## config.mk

```make
export PLATFORM = ihp-sg13g2
export DESIGN_NAME = gpll_apb_reconfig
export DESIGN_NICKNAME = d
export VERILOG_FILES = /design/src/rtl/gpll_recfg_pkg.sv /design/src/rtl/gpll_apb_reconfig_sync2.sv /design/src/rtl/gpll_apb_reconfig.sv
export SDC_FILE = /design/constraint.sdc
export NUM_CORES = 1
export LEC_CHECK = 0
export BUFFER_PORTS_ARGS = -buffer_cell sg13g2_buf_2
export CAP_MARGIN = 20
export CORE_UTILIZATION = 40
export DETAILED_ROUTE_END_ITERATION = 8
export PLACE_DENSITY = 0.59
export SLEW_MARGIN = 20
export SYNTH_ARGS = -nofsm -noshare
export SYNTH_HDL_FRONTEND = slang
export SYNTH_SLANG_ARGS = --single-unit
```

## constraint.sdc

```tcl
create_clock -name apb_clk -period 1.6 [get_ports apb_clk]
set_clock_uncertainty 0.1 [all_clocks]
set_input_delay 0 -clock apb_clk [delete_from_list [all_inputs] [get_ports apb_clk]]
set_output_delay 0 -clock apb_clk [all_outputs]
set_load 0.1 [all_outputs]
```

## src/rtl/gpll_recfg_pkg.sv

```systemverilog
// Shared types and preset ROM for the GPLL APB reconfiguration controller.
// Latency: n/a (constants and types only).
// Backpressure: n/a.
package gpll_recfg_pkg;

   typedef struct packed {
      logic [4:0]  addr;
      logic [15:0] data;
   } entry_t;

   typedef enum logic [2:0] {
      IDLE, HOLD, WR_SETUP, WR_ACCESS, RD_SETUP, RD_ACCESS, RELEASE, WAIT_LOCK
   } state_t;

   // Entries are written in index order; addresses within a preset are unique.
   localparam entry_t GPLL_PRESETS [2][16] = '{
      '{ '{5'h00, 16'h1A01}, '{5'h01, 16'h0033}, '{5'h02, 16'h4C12}, '{5'h03, 16'h00F0},
         '{5'h04, 16'h7721}, '{5'h05, 16'h0101}, '{5'h06, 16'h3E0C}, '{5'h07, 16'h8001},
         '{5'h08, 16'h0000}, '{5'h09, 16'h0000}, '{5'h0A, 16'h0000}, '{5'h0B, 16'h0000},
         '{5'h0C, 16'h0000}, '{5'h0D, 16'h0000}, '{5'h0E, 16'h0000}, '{5'h0F, 16'h0000} },
      '{ '{5'h00, 16'h2B05}, '{5'h01, 16'h0047}, '{5'h02, 16'h5D18}, '{5'h03, 16'h00E3},
         '{5'h04, 16'h6612}, '{5'h05, 16'h0202}, '{5'h06, 16'h1F0A}, '{5'h07, 16'h8003},
         '{5'h08, 16'h0000}, '{5'h09, 16'h0000}, '{5'h0A, 16'h0000}, '{5'h0B, 16'h0000},
         '{5'h0C, 16'h0000}, '{5'h0D, 16'h0000}, '{5'h0E, 16'h0000}, '{5'h0F, 16'h0000} }
   };

endpackage

```

## src/rtl/gpll_apb_reconfig_sync2.sv

```systemverilog
// Two-flop synchronizer bringing the PLL lock indication into the controller clock domain.
// Latency: 2 cycles.
// Backpressure: none.
module sync2 (
   input  logic clk,
   input  logic rst_n,
   input  logic d,
   output logic q
);
   logic meta;

   always_ff @(posedge clk or negedge rst_n) begin
      if (!rst_n) begin
         meta <= 1'b0;
         q    <= 1'b0;
      end else begin
         meta <= d;
         q    <= meta;
      end
   end
endmodule

```

## src/rtl/gpll_apb_reconfig.sv

```systemverilog
// APB initiator reprogramming the GPLL config port; GPLL_RECFG_VERIFY_EN adds per-entry readback.
// Latency: RST_HOLD + 2 cycles per write (4 with readback) + 1 release + sync + 1 to done.
// Backpressure: access phases stall while apb_ready is low; start is ignored until idle.
module gpll_apb_reconfig #(
   parameter int NUM_ENTRIES  = 8,
   parameter int RST_HOLD     = 16,
   parameter int LOCK_TIMEOUT = 65535
) (
   input  logic        apb_clk,
   input  logic        apb_rst_n,
   input  logic        start,
   input  logic        sel,
   output logic        busy,
   output logic        done,
   output logic        err,
   output logic [4:0]  apb_addr,
   output logic        apb_sel,
   output logic        apb_en,
   output logic        apb_write,
   output logic [15:0] apb_wdata,
   input  logic [15:0] apb_rdata,
   input  logic        apb_ready,
   output logic        pll_rst,
   input  logic        pll_lock
);
   import gpll_recfg_pkg::*;

   localparam int CNT_MAX = (RST_HOLD > LOCK_TIMEOUT) ? RST_HOLD : LOCK_TIMEOUT;
   localparam int CNT_W   = $clog2(CNT_MAX + 1);
   localparam int IDX_W   = (NUM_ENTRIES > 1) ? $clog2(NUM_ENTRIES) : 1;
   localparam logic [IDX_W-1:0] LAST_IDX = IDX_W'(NUM_ENTRIES - 1);
   localparam logic [CNT_W-1:0] HOLD_END = CNT_W'(RST_HOLD - 1);
   localparam logic [CNT_W-1:0] TMO_END  = CNT_W'(LOCK_TIMEOUT - 1);

   state_t           state;
   logic [CNT_W-1:0] cnt;
   logic [IDX_W-1:0] idx;
   logic             sel_q;
   logic             lock_s;
   entry_t           cur;
   entry_t           nxt;

   sync2 u_lock_sync (.clk(apb_clk), .rst_n(apb_rst_n), .d(pll_lock), .q(lock_s));

   assign cur = GPLL_PRESETS[sel_q][4'(idx)];
   assign nxt = GPLL_PRESETS[sel_q][4'(idx + 1'b1)];

`ifndef GPLL_RECFG_VERIFY_EN
   logic unused_rdata;
   assign unused_rdata = ^apb_rdata;
`endif

   always_ff @(posedge apb_clk or negedge apb_rst_n) begin
      if (!apb_rst_n) begin
         state     <= IDLE;
         cnt       <= '0;
         idx       <= '0;
         sel_q     <= 1'b0;
         busy      <= 1'b0;
         done      <= 1'b0;
         err       <= 1'b0;
         apb_addr  <= '0;
         apb_sel   <= 1'b0;
         apb_en    <= 1'b0;
         apb_write <= 1'b0;
         apb_wdata <= '0;
         pll_rst   <= 1'b0;
      end else begin
         done <= 1'b0;
         // Free-running saturating count; cleared on entry to each timed state.
         if (cnt != '1) cnt <= cnt + 1'b1;
         case (state)
            IDLE: if (start) begin
               sel_q   <= sel;
               err     <= 1'b0;
               cnt     <= '0;
               idx     <= '0;
               busy    <= 1'b1;
               pll_rst <= 1'b1;
               state   <= HOLD;
            end
            HOLD: if (cnt == HOLD_END) begin
               apb_sel   <= 1'b1;
               apb_write <= 1'b1;
               apb_addr  <= cur.addr;
               apb_wdata <= cur.data;
               state     <= WR_SETUP;
            end
            WR_SETUP: begin
               apb_en <= 1'b1;
               state  <= WR_ACCESS;
            end
            WR_ACCESS: if (apb_ready) begin
               apb_en <= 1'b0;
`ifdef GPLL_RECFG_VERIFY_EN
               apb_write <= 1'b0;
               state     <= RD_SETUP;
            end
            RD_SETUP: begin
               apb_en <= 1'b1;
               state  <= RD_ACCESS;
            end
            RD_ACCESS: if (apb_ready) begin
               apb_en <= 1'b0;
               // A failed readback aborts: PLL is released and the lock wait is skipped.
               if (apb_rdata != apb_wdata) begin
                  err       <= 1'b1;
                  busy      <= 1'b0;
                  pll_rst   <= 1'b0;
                  apb_sel   <= 1'b0;
                  apb_addr  <= '0;
                  apb_wdata <= '0;
                  state     <= IDLE;
               end else
`endif
               if (idx == LAST_IDX) begin
                  apb_sel   <= 1'b0;
                  apb_write <= 1'b0;
                  apb_addr  <= '0;
                  apb_wdata <= '0;
                  pll_rst   <= 1'b0;
                  cnt       <= '0;
                  state     <= RELEASE;
               end else begin
                  idx       <= idx + 1'b1;
                  apb_write <= 1'b1;
                  apb_addr  <= nxt.addr;
                  apb_wdata <= nxt.data;
                  state     <= WR_SETUP;
               end
            end
            RELEASE: state <= WAIT_LOCK;
            WAIT_LOCK: if (lock_s) begin
               done  <= 1'b1;
               busy  <= 1'b0;
               state <= IDLE;
            end else if (cnt == TMO_END) begin
               err   <= 1'b1;
               busy  <= 1'b0;
               state <= IDLE;
            end
            default: state <= IDLE;
         endcase
      end
   end
endmodule

```

# After elaboration in Yosys (flattened, before gate mapping)
# Index checks and enable logic that the tools add are counted.
[totals]
regBits = 53
inputBits = 22
wordCells = 108
[op_classes]
n_addsub = 3
order_cmp = 3
eq_ne = 17
muxes = 53
n_bitwise = 3
n_reduce_logical = 14
[op_table]
columns = ["operator", "n"]
rows = [
  ["2-to-1 mux 336 bit", 2],
  ["2-to-1 mux 329 bit", 1],
  ["binary-select mux 21 bit (select 4 bit)", 2],
  ["2-to-1 mux 16 bit", 7],
  ["2-to-1 mux 21 bit", 4],
  ["case mux 16 bit (2 select lines)", 2],
  ["2-to-1 mux 3 bit", 9],
  ["AND reduction 4 bit", 5],
  ["case mux 3 bit (6 select lines)", 1],
  ["adder 16 x 1 -> 16 bit, second input constant", 1],
  ["equality test 16 bit, second input constant", 1],
  ["equality test 16 x 4 -> 1 bit, second input constant", 1],
  ["inequality test 16 bit, second input constant", 1],
  ["2-to-1 mux 5 bit", 3],
  ["2-to-1 mux 1 bit", 14],
  ["inequality test 2 bit, second input constant", 7],
  ["case mux 1 bit (2 select lines)", 6],
  [">= comparator 5 bit, second input constant", 2],
  ["case mux 5 bit (2 select lines)", 1],
  ["equality test 3 bit, second input constant", 3],
  ["nonzero test 2 bit", 4],
  ["equality test 3 x 2 -> 1 bit, second input constant", 2],
  ["case mux 3 bit (2 select lines)", 1],
  ["AND reduction 3 bit", 2],
  ["10 further kinds", 11],
]

# Logic depth before layout (Yosys ltp)
# Gate-level depths: netlist of run 1.
[logic_depth]
depth_word = 10
ltp_mapped = 8
mapped_depth_nobuf = 5

# By module
# A second synthesis of run 1 with hierarchy kept.
[hier_totals]
cells_unflattened = 298
hier_area_um2 = 4943.8
[modules_own_cells]
columns = ["module", "n_inst", "cells_per_inst", "area_each_um2", "seq_area_each_um2"]
rows = [
  ["gpll_apb_reconfig", 1, 296, 4845.8, 2400.5],
  ["sync2", 1, 2, 98.0, 98.0],
]

# Worst setup path after synthesis of run 1
# No wires, ideal clock.
[synth_path]
path_type = "register to register"
startpoint = "reg cnt[4]"
endpoint = "reg cnt[11]"
setup_time_ns = 0.124
arrival_ns = 0.981
t_required_ns = 1.376
setup_slack_ns = 0.395
stages_incl_launch_ff = 6
path_buffers = 0
cell_sequence = "dfrbpq_1 nand4_1 nor3_2 nand4_1 xor2_1 a21oi_1"
[synth_via]
elab_chain_len = 5
word_cells_on_any_way = 7
cone_classes = "add/sub (1); eq/ne (1); mux (5)"
[synth_lines]
columns = ["item", "line", "source"]
rows = [
  ["start: declaration", "gpll_apb_reconfig.sv:36", "logic [CNT_W-1:0] cnt;"],
  ["start signal: assignment", "gpll_apb_reconfig.sv:71", "if (cnt != '1) cnt <= cnt + 1'b1;"],
  ["adder 16 x 1 -> 16 bit or inequality test 16 bit (tied branches)", "gpll_apb_reconfig.sv:71", ""],
  ["2-to-1 mux 16 bit (*)", "gpll_apb_reconfig.sv:71", ""],
  ["2-to-1 mux 16 bit", "gpll_apb_reconfig.sv:116", "if (idx == LAST_IDX) begin"],
  ["2-to-1 mux 16 bit", "gpll_apb_reconfig.sv:93", "WR_ACCESS: if (apb_ready) begin"],
  ["case mux 16 bit (2 select lines) (*)", "gpll_apb_reconfig.sv:72", "case (state)"],
]
# Every way passes the cells marked *; elsewhere a longest branch is shown, timed or not.
# A chain may end at the register's enable or synchronous reset.

# Worst setup path in the final report of run 1
[layout_path]
startpoint = "reg cnt[4]"
endpoint = "reg state[0]"
[layout_via]
elab_chain_len = 3
word_cells_on_any_way = 5
cone_classes = "eq/ne (4); reduce/logical (1)"
[layout_lines]
columns = ["item", "line", "source"]
rows = [
  ["equality test 16 bit or equality test 16 x 4 -> 1 bit (tied branches)", "gpll_apb_reconfig.sv:137, gpll_apb_reconfig.sv:82", ""],
  ["inequality test 3 x 2 -> 1 bit (no line) or inequality test 2 bit (tied branches)", "-", ""],
  ["AND reduction 4 bit (no line) (*)", "-", ""],
  ["end signal: assignment", "gpll_apb_reconfig.sv:136", "state <= IDLE;"],
  ["end signal: assignment", "gpll_apb_reconfig.sv:140", "state <= IDLE;"],
  ["end signal: assignment", "gpll_apb_reconfig.sv:142", "default: state <= IDLE;"],
  ["end: declaration", "gpll_apb_reconfig.sv:35", "state_t state;"],
]
# Marks and branches as above.

==> results of run 1 <==
[how the worst max path moves through the flow]
stage	to	slack, ns	cells after the start
global placement	apb_wdata[15]	0.17	6
global route	state[0]	0.006	6
CTS	state[0]	0.03	8
finish	state[0]	0.13	6
floorplan	cnt[11]	0.40	5
detailed placement	cnt[14]	0.17	7
[final cells by class]
class / instances / area [µm²]
Timing Repair Buffer: 81 / 766
Tie cell: 2 / 14.5
Inverter: 14 / 76.2
Sequential cell: 51 / 2500
Multi-Input combinational cell: 214 / 2080
Clock buffer: 9 / 131
Clock inverter: 5 / 27.2
Fill cell: 709 / 5990
[kinds of logic (layout without fill, tap and decap cells)]
logic type                Yosys count  count (layout)  synth area share (%)
AOI/OAI and AO/OA                  80              80                  16.5
xor gates and xnor gates           12              12                  3.60
buffers and inverters              34             109                  5.26
DFF                                51              51                  51.7
muxes                               3               3                  1.13
other                               1               2                 0.150
and+or+nand+nor                   119             119                  21.7
[sequential cells by signal, summed over array words and instances, names as in the netlist, 3 cells and up]
name       flops
cnt           16
state          3
apb_wdata     16
idx            3
apb_addr       3
[per-layer routing]
layer   track usage, %  up-vias  wire length, µm
Metal5               0        -                0
Metal4          0.0873        0              207
Metal3            8.93       40             3830
Metal2            14.5     1040             4500
Metal1               -     1239                -
[where the power goes]
part / internal (µW) / total (µW) / switching (µW)
clock network: 217 / 491 / 274
registers: 2270 / 2440 / 166
logic: 766 / 2550 / 1790
total: 3250 / 5480 / 2230
[stage by stage]
stage	setup WS, ns	total power (µW)	util [%]	hold WS [ns]
after global placement	0.174	4990	45.7	-0.00713
after CTS	0.0334	5520	47.9	0.104
after floorplan	0.395	4400	-	-0.0678
after detailed placement	0.173	5000	45.7	-0.00897
final	0.128	5480	48.3	0.102
after global routing	0.00599	5810	48.3	0.101
[placed cells by master, fill, tap and decap left out, types with 10 or more instances in the layout]
master,count
a21oi_1,25
dfrbpq_1,51
o21ai_1,33
buf_1,34
nor2_1,25
inv_1,19
buf_2,37
buf_4,10
nand2_1,35
nand3_1,10
a22oi_1,10
[repair_timing]
action	4_1_cts	5_1_grt
setup buffers	0	5
hold buffers	6	0
resized for setup	0	3
hold endpoints to repair	8	0
setup endpoints to repair	0	1
[worst max-delay path: cells and delay by family, from the launching register on]
| family | cells | cell delay [ns] |
|---|---|---|
| AO/OA/AOI/OAI | 2 | 0.14 |
| AND/OR/NAND/NOR | 3 | 0.52 |
| flip-flops | 1 | 0.22 |
| buffers and inverters | 1 | 0.38 |
==> run_results.csv, run 1 <==
group,metric,value,unit
outcome,status,"finished clean",
logic_synthesis,synth_common_cells,"dfrbpq_1, nand2_1, o21ai_1",
critical_path,regToRegEndpoint,"state[0]",
logic_synthesis,yosysMostFrequentCell,"dfrbpq_1",
timing,setup_viol,0,
timing,tightestPinTransition,0.430,ns
timing,fin_setup_tns,0,ns
die,die_w,145,µm
worst_hold_path,worstHoldEndpoint,"u_lock_sync.q",
power_and_ir_drop,p_leak,0.396,µW
placed_design,dp.cells,351,
critical_path,startpoint,"cnt[4]",
timing,rsz0062_at_grt,"false",
grt,grt_pass1_wl,14000,µm
routing,dr.first_iter.drc_count,157,
placed_design,io_buffers,31,
cells_and_area,stdcell_area,0.00560,mm²
clock_tree,clock_latency,0.23,ns
die,io_pins,50,
cells_and_area,syn2layout_area_growth,15.8,%
grt,antenna_found_initial,0,
grt,track_usage,5.70,%
logic_synthesis,synth_top_area_share,51.7,%
die,die_h,145,µm
routing,first_pass_iters,4,
critical_path,cp.arrival,1.49,ns
routing,wl,8540,µm
timing,slew_violations,0,
critical_path,slowest_stage,"dlygate4sd3_1",
die,start_util,41.7,%
critical_path,critical-path-max-stage-delay,0.38,ns
placed_design,placed_area,0.00529,mm²
clock_tree,clock-sinks,51,
cells_and_area,nets,395,
cells_and_area,num_antenna_cells,0,
placed_design,gp_congestion,0.489,
logic_synthesis,post_synth.cell_area_avg,16.1,µm²
logic_synthesis,yosys_most_used_dff,"dfrbpq_1",
clock_tree,cts_tree,"built",
clock_tree,clock_path_buffers,2,
critical_path,cp-start-kind,"flop",
die,dieArea,0.0210,mm²
die,core_area,0.0116,mm²
logic_synthesis,synth.distinct_cells,29,
worst_hold_path,min-delay-start,"u_lock_sync.meta",
logic_synthesis,synthesis.area,0.00483,mm²
critical_path,r2r_cells,6,
routing,num_vias,2319,
logic_synthesis,synthCells,300,
job,cap_viol_max_count,0,
critical_path,rr_startpoint,"cnt[4]",
timing,hold_viol,0,
grt,grt_max_degree,9,
timing,drv_fanout,0,
logic_synthesis,yosysWarnings,1,
timing,slew_headroom,82.8,%
clock_tree,root_buffer,"buf_4",
critical_path,criticalPathCategory,"reg2reg",
grt,first_global_vias,2366,
clock_tree,cts_buffers,9,
logic_synthesis,synth_seq_cells,51,
critical_path,required,1.62,ns
critical_path,r2r_setup_slack,0.13,ns
worst_hold_path,hp-class,"reg2reg",
cells_and_area,drive_gt1_share,14.1,%
worst_hold_path,whs_path_depth,0,
clock_tree,cts_max_level,3,
die,core.rowCount,28,
grt,grt-ovfl-total,0,
routing,wl_per_cell,22.7,µm
die,well_tap_count,0,
timing,fin_crit_sh,92.0,%
logic_synthesis,seq_area_frac_synth,51.7,%
routing,routed_via_density,6.17,
timing,timing.fmax,680,MHz
cells_and_area,instances_no_fill,376,
logic_synthesis,synthTopCellsByArea,"dfrbpq_1, o21ai_1, nand2_1, a21oi_1, nor2_1",
timing,min_period,1.47,ns
routing,drc,0,
critical_path,crit_chain,"nand4_1 > nor4_2 > nand2_1 > a21oi_1 > a22oi_1 > dlygate4sd3_1",
power_and_ir_drop,powerDensity,979,mW/mm²
routing,drtAntennaViolNets,0,
critical_path,cp-end-kind,"flop",
clock_tree,clkTransAtPathRegs,0.05,ns
placed_design,hpwl,6520,µm
power_and_ir_drop,vdd_drop_max,7.86,mV
logic_synthesis,yosysTopAreaCell,"dfrbpq_1",
critical_path,cp_max_fo,4,
(Power assumes the default switching activity.)
==> run 2, diff against run 1 <==
--- a/config.mk
+++ b/config.mk
@@ -5,7 +5,7 @@
 export SDC_FILE = /design/constraint.sdc
 export NUM_CORES = 1
 export LEC_CHECK = 0
-export BUFFER_PORTS_ARGS = -buffer_cell sg13g2_buf_2
+export BUFFER_PORTS_ARGS = -buffer_cell sg13g2_buf_4
 export CAP_MARGIN = 20
 export CORE_UTILIZATION = 40
 export DETAILED_ROUTE_END_ITERATION = 8
==> run 2 against run 1 <==
Effect of this change: non-clock buffer count down 2; first-iteration DRC count up 8.3%; sequential share of layout area down 0.73 points; wire length down 0.36%; cell count down 0.53%; setup slack better by 0.0027 ns; largest cell class unchanged.
==> run_results.csv, run 2 (synthesis results as in run 1) <==
group,metric,value,unit
outcome,status,"finished clean",
timing,rsz0062_at_grt,"false",
critical_path,critical-path-max-stage-delay,0.23,ns
routing,dr.first_iter.drc_count,170,
timing,hold_viol,0,
timing,timing.fmax,681,MHz
die,start_util,41.7,%
timing,min_period,1.47,ns
die,dieArea,0.0210,mm²
grt,first_global_vias,2357,
clock_tree,clock-sinks,51,
grt,track_usage,5.70,%
cells_and_area,layout_commonest_cell,"dfrbpq_1",
routing,metal3_length,3840,µm
clock_tree,clkTransAtPathRegs,0.05,ns
clock_tree,cts_max_level,3,
timing,slew_violations,0,
timing,fin_crit_sh,91.8,%
routing,routed_via_density,6.16,
cells_and_area,most-common-layout-cells,"dfrbpq_1, buf_4, buf_1, nand2_1, o21ai_1",
critical_path,slowest_stage,"and4_1",
placed_design,placed_area,0.00545,mm²
critical_path,cp-end-kind,"flop",
routing,drtAntennaViolNets,0,
cells_and_area,nets,393,
critical_path,criticalPathCategory,"reg2reg",
critical_path,crit_top_cell,"and4_1",
timing,tightestPinTransition,0.348,ns
clock_tree,clock_path_buffers,2,
cells_and_area,drive_gt1_share,12.0,%
placed_design,hpwl,6390,µm
clock_tree,cts_buffers,9,
critical_path,crit_chain,"and4_1 > and4_1 > o21ai_1 > buf_8 > buf_4 > mux2_1",
die,core_area,0.0116,mm²
power_and_ir_drop,vdd_drop_max,8.86,mV
timing,slew_headroom,86.1,%
critical_path,cp_max_fo,8,
grt,grt_pass1_wl,14000,µm
critical_path,required,1.62,ns
cells_and_area,stdcell_area,0.00569,mm²
placed_design,io_buffers,31,
placed_design,gp_congestion,0.487,
cells_and_area,num_antenna_cells,0,
die,die_w,145,µm
grt,grt-ovfl-total,0,
cells_and_area,syn2layout_area_growth,17.7,%
clock_tree,clock_latency,0.24,ns
critical_path,cp-start-kind,"flop",
die,well_tap_count,0,
grt,grt_max_degree,9,
grt,antenna_found_initial,0,
power_and_ir_drop,p_leak,0.396,µW
routing,wl_per_cell,22.7,µm
clock_tree,root_buffer,"buf_4",
power_and_ir_drop,powerDensity,979,mW/mm²
clock_tree,cts_tree,"built",
routing,wl_metal2,4580,µm
routing,num_vias,2304,
timing,drv_fanout,0,
die,io_pins,50,
timing,setup_viol,0,
job,cap_viol_max_count,0,
die,die_h,145,µm
routing,drc,0,
routing,first_pass_iters,4,
routing,wl,8510,µm
timing,fin_setup_tns,0,ns
routing,metal4WireLength,86,µm
cells_and_area,reg_top3,"apb_wdata x16, cnt x16",
worst_hold_path,hp-class,"reg2reg",
critical_path,cp.arrival,1.49,ns
die,core.rowCount,28,
-- run 2: changes by cell type in the layout (fill, tap and decap cells not counted) --
cell,delta
dlygate4sd3_1,-1
buf_4,+31
buf_1,+6
buf_8,-2
nor4_1,+1
buf_2,-36
nor4_2,-1
-- run 2: through the flow --
step / cells / worst slack [ns] / hold slack [ns] / util, % / total power [µW]
2_1_floorplan: 301 / 0.395 / -0.0678 / - / 4400
3_3_place_gp: 355 / 0.169 / -0.00720 / 47.1 / 5080
3_5_place_dp: 355 / 0.158 / -0.00642 / 47.1 / 5100
4_1_cts: 374 / 0.132 / 0.102 / 49.1 / 5610
5_1_grt: 374 / 0.00695 / 0.104 / 49.1 / 5890
6_report: 374 / 0.131 / 0.100 / 49.1 / 5570
-- run 2: worst max-delay path: cells and delay by family (launching register included) --
kind / cells / cell delay, ns
AOI/OAI and AO/OA: 1 / 0.22
buffers and inverters: 2 / 0.24
DFF: 1 / 0.22
and+or+nand+nor: 2 / 0.45
muxes: 1 / 0.13
-- run 2: worst paths after layout --
check	slack, ns	to	from	cells after the start
setup / recovery	0.13	apb_wdata[2]	cnt[3]	6
hold / removal	0.10	u_lock_sync.q	u_lock_sync.meta	0
setup reg to reg	0.13	apb_wdata[2]	cnt[3]	6
hold reg to reg	0.10	u_lock_sync.q	u_lock_sync.meta	0
max in group asynchronous	0.66	apb_wdata[5]	apb_rst_n	4
min in group asynchronous	0.24	cnt[14]	apb_rst_n	2
-- run 2: repair_timing --
| action | CTS | global route |
|---|---|---|
| endpoints found under the hold margin | 10 | 0 |
| resized for setup | 0 | 0 |
| hold buffers | 5 | 0 |
| setup buffers | 0 | 0 |
-- run 2: cell type report --
type | instances | area [µm²]
multi-input combinational | 214 | 2070
fill | 686 | 5890
inverter | 14 | 76.2
sequential | 51 | 2500
clock inverter | 5 | 27.2
clock buffer | 9 | 131
timing repair buffer | 79 | 869
tie | 2 | 14.5
-- run 2: metal layers --
layer,share of wire (%),track usage (%),vias up
Metal3,45,9.10,20
Metal1,-,-,1241
Metal5,0,0,-
Metal2,54,14.4,1043
Metal4,1.0,0,0
-- run 2: power by group --
group / internal (µW) / switching (µW)
registers: 2270 / 172
clock network: 217 / 282
logic: 833 / 1790
==> run 3, diff against run 2 <==
==> constraint.sdc (replaced) <==
create_clock -name apb_clk -period 1.7 [get_ports apb_clk]
set_clock_uncertainty 0.1 [all_clocks]
set_input_delay 0 -clock apb_clk [delete_from_list [all_inputs] [get_ports apb_clk]]
set_output_delay 0 -clock apb_clk [all_outputs]
set_load 0.1 [all_outputs]
==> run 3 against run 2 <==
Effect of this change: count of clock-buffer cells in the layout stayed put; global-route usage hardly changed; first-iteration DRC count is 21% lower; combinational power is 7% lower; final area is 0.45% lower; fmax is 3.0% lower; die area stayed put; sequential power is 5% lower.
==> run_results.csv, run 3 (synthesis results as in run 1) <==
group,metric,value,unit
outcome,status,"finished clean",
clock_tree,root_buffer,"buf_4",
grt,grt-ovfl-total,0,
routing,wl_per_cell,22.8,µm
placed_design,hpwl,6420,µm
routing,first_pass_iters,4,
cells_and_area,nFillCells,684,
routing,drtAntennaViolNets,0,
grt,grt_max_degree,9,
die,dieArea,0.0210,mm²
cells_and_area,layout_commonest_cell,"dfrbpq_1",
critical_path,cp-start-kind,"flop",
grt,antenna_found_initial,0,
routing,wl,8420,µm
cells_and_area,most-common-layout-cells,"dfrbpq_1, buf_4, buf_1, nand2_1, o21ai_1",
routing,routed_via_density,6.19,
timing,setup_slack,0.185,ns
power_and_ir_drop,vdd_drop_max,7.86,mV
clock_tree,cts_max_level,3,
die,well_tap_count,0,
timing,slew_violations,0,
timing,drv_fanout,0,
job,cap_viol_max_count,0,
placed_design,io_buffers,31,
die,start_util,41.7,%
timing,setup_viol,0,
routing,drc,0,
timing,slew_headroom,88.9,%
cells_and_area,num_antenna_cells,0,
critical_path,cp-end-kind,"flop",
cells_and_area,instances_no_fill,369,
clock_tree,postCtsSetupBuffers,0,
placed_design,dp.cells,349,
clock_tree,clock_path_buffers,2,
timing,min_period,1.51,ns
timing,fin_setup_tns,0,ns
timing,rsz0062_at_grt,"false",
timing,timing.fmax,660,MHz
routing,num_vias,2283,
placed_design,pre_cts_ws,0.257,ns
die,core.rowCount,28,
clock_tree,clkTransAtPathRegs,0.05,ns
timing,hold_viol,0,
die,io_pins,50,
routing,dr.first_iter.drc_count,134,
worst_hold_path,hp-class,"reg2reg",
power_and_ir_drop,powerDensity,921,mW/mm²
cells_and_area,drive_gt1_share,11.9,%
die,die_h,145,µm
grt,grt_pass1_wl,14100,µm
grt,track_usage,5.72,%
clock_tree,cts_buffers,9,
power_and_ir_drop,p_leak,0.398,µW
critical_path,cp.arrival,1.53,ns
grt,first_global_vias,2313,
die,die_w,145,µm
cells_and_area,nets,388,
die,core_area,0.0116,mm²
timing,tightestPinTransition,0.278,ns
cells_and_area,syn2layout_area_growth,17.2,%
clock_tree,cts_tree,"built",
clock_tree,clock_latency,0.23,ns
power_and_ir_drop,total_power,5220,µW
critical_path,cp_max_fo,8,
timing,fin_crit_sh,89.1,%
cells_and_area,reg_top3,"apb_wdata x16, cnt x16",
clock_tree,clock-sinks,51,
critical_path,criticalPathCategory,"reg2reg",
critical_path,required,1.72,ns
placed_design,gp_congestion,0.487,
run 3: cell types whose count changed in the layout (fill, tap and decap cells not counted):
cell / previous run / this run
buf_1: 40 / 36
buf_2: 1 / 0
buf_4: 41 / 40
dlygate4sd3_1: 5 / 6
nor4_1: 6 / 5
nor4_2: 0 / 1
run 3: routing by layer:
metal   global-route usage, %  vias to the layer above  routed length [µm]
Metal2                   14.3                     1039                4410
Metal1                      -                     1221                   -
Metal5                      0                        -                   0
Metal3                   9.21                       23                3870
Metal4                 0.0218                        0                 131
run 3: worst paths after layout:
| kind | depth (start not counted) | slack (ns) | endpoint | from |
|---|---|---|---|---|
| max | 7 | 0.19 | state[0] | cnt[8] |
| min | 0 | 0.10 | u_lock_sync.q | u_lock_sync.meta |
| max reg2reg | 7 | 0.19 | state[0] | cnt[8] |
| min reg2reg | 0 | 0.10 | u_lock_sync.q | u_lock_sync.meta |
| max in group asynchronous | 4 | 0.74 | cnt[0] | apb_rst_n |
| min in group asynchronous | 2 | 0.23 | state[2] | apb_rst_n |
run 3: stage by stage:
stage                     hold WS (ns)  utilization (%)  cell area [µm²]
after floorplan                -0.0678                -             4840
after global placement        -0.00719             46.6             5400
after detailed placement      -0.00687             46.6             5400
after CTS                        0.102             48.8             5650
after global routing             0.112             48.9             5660
final                            0.100             48.9             5660
run 3: what timing repair did:
action / 4_1_cts / 5_1_grt
setup endpoints to repair: 0 / 1
hold endpoints to repair: 10 / 0
gates resized for setup: 0 / 1
hold buffers: 6 / 0
run 3: report_power, final:
group / switching (µW) / internal (µW)
Clock: 258 / 204
Combinational: 1680 / 770
Sequential: 173 / 2140
run 3: critical path: stages (launching register included):
cell and delay, ns:
dfrbpq_1 0.25, nand4_1 0.11, nor3_1 0.12, buf_1 0.18, nand2_1 0.10, a21oi_1 0.09, a22oi_1 0.06, dlygate4sd3_1 0.38
run 3: final cells by class:
cell class                 instances  area, µm²  area share [%]
timing repair buffer              74        833            14.7
sequential                        51       2500            44.1
tie                                2       14.5           0.256
clock buffer                       9        131            2.31
inverter                          14       76.2            1.35
multi-input combinational        214       2080            36.8
clock inverter                     5       27.2           0.480
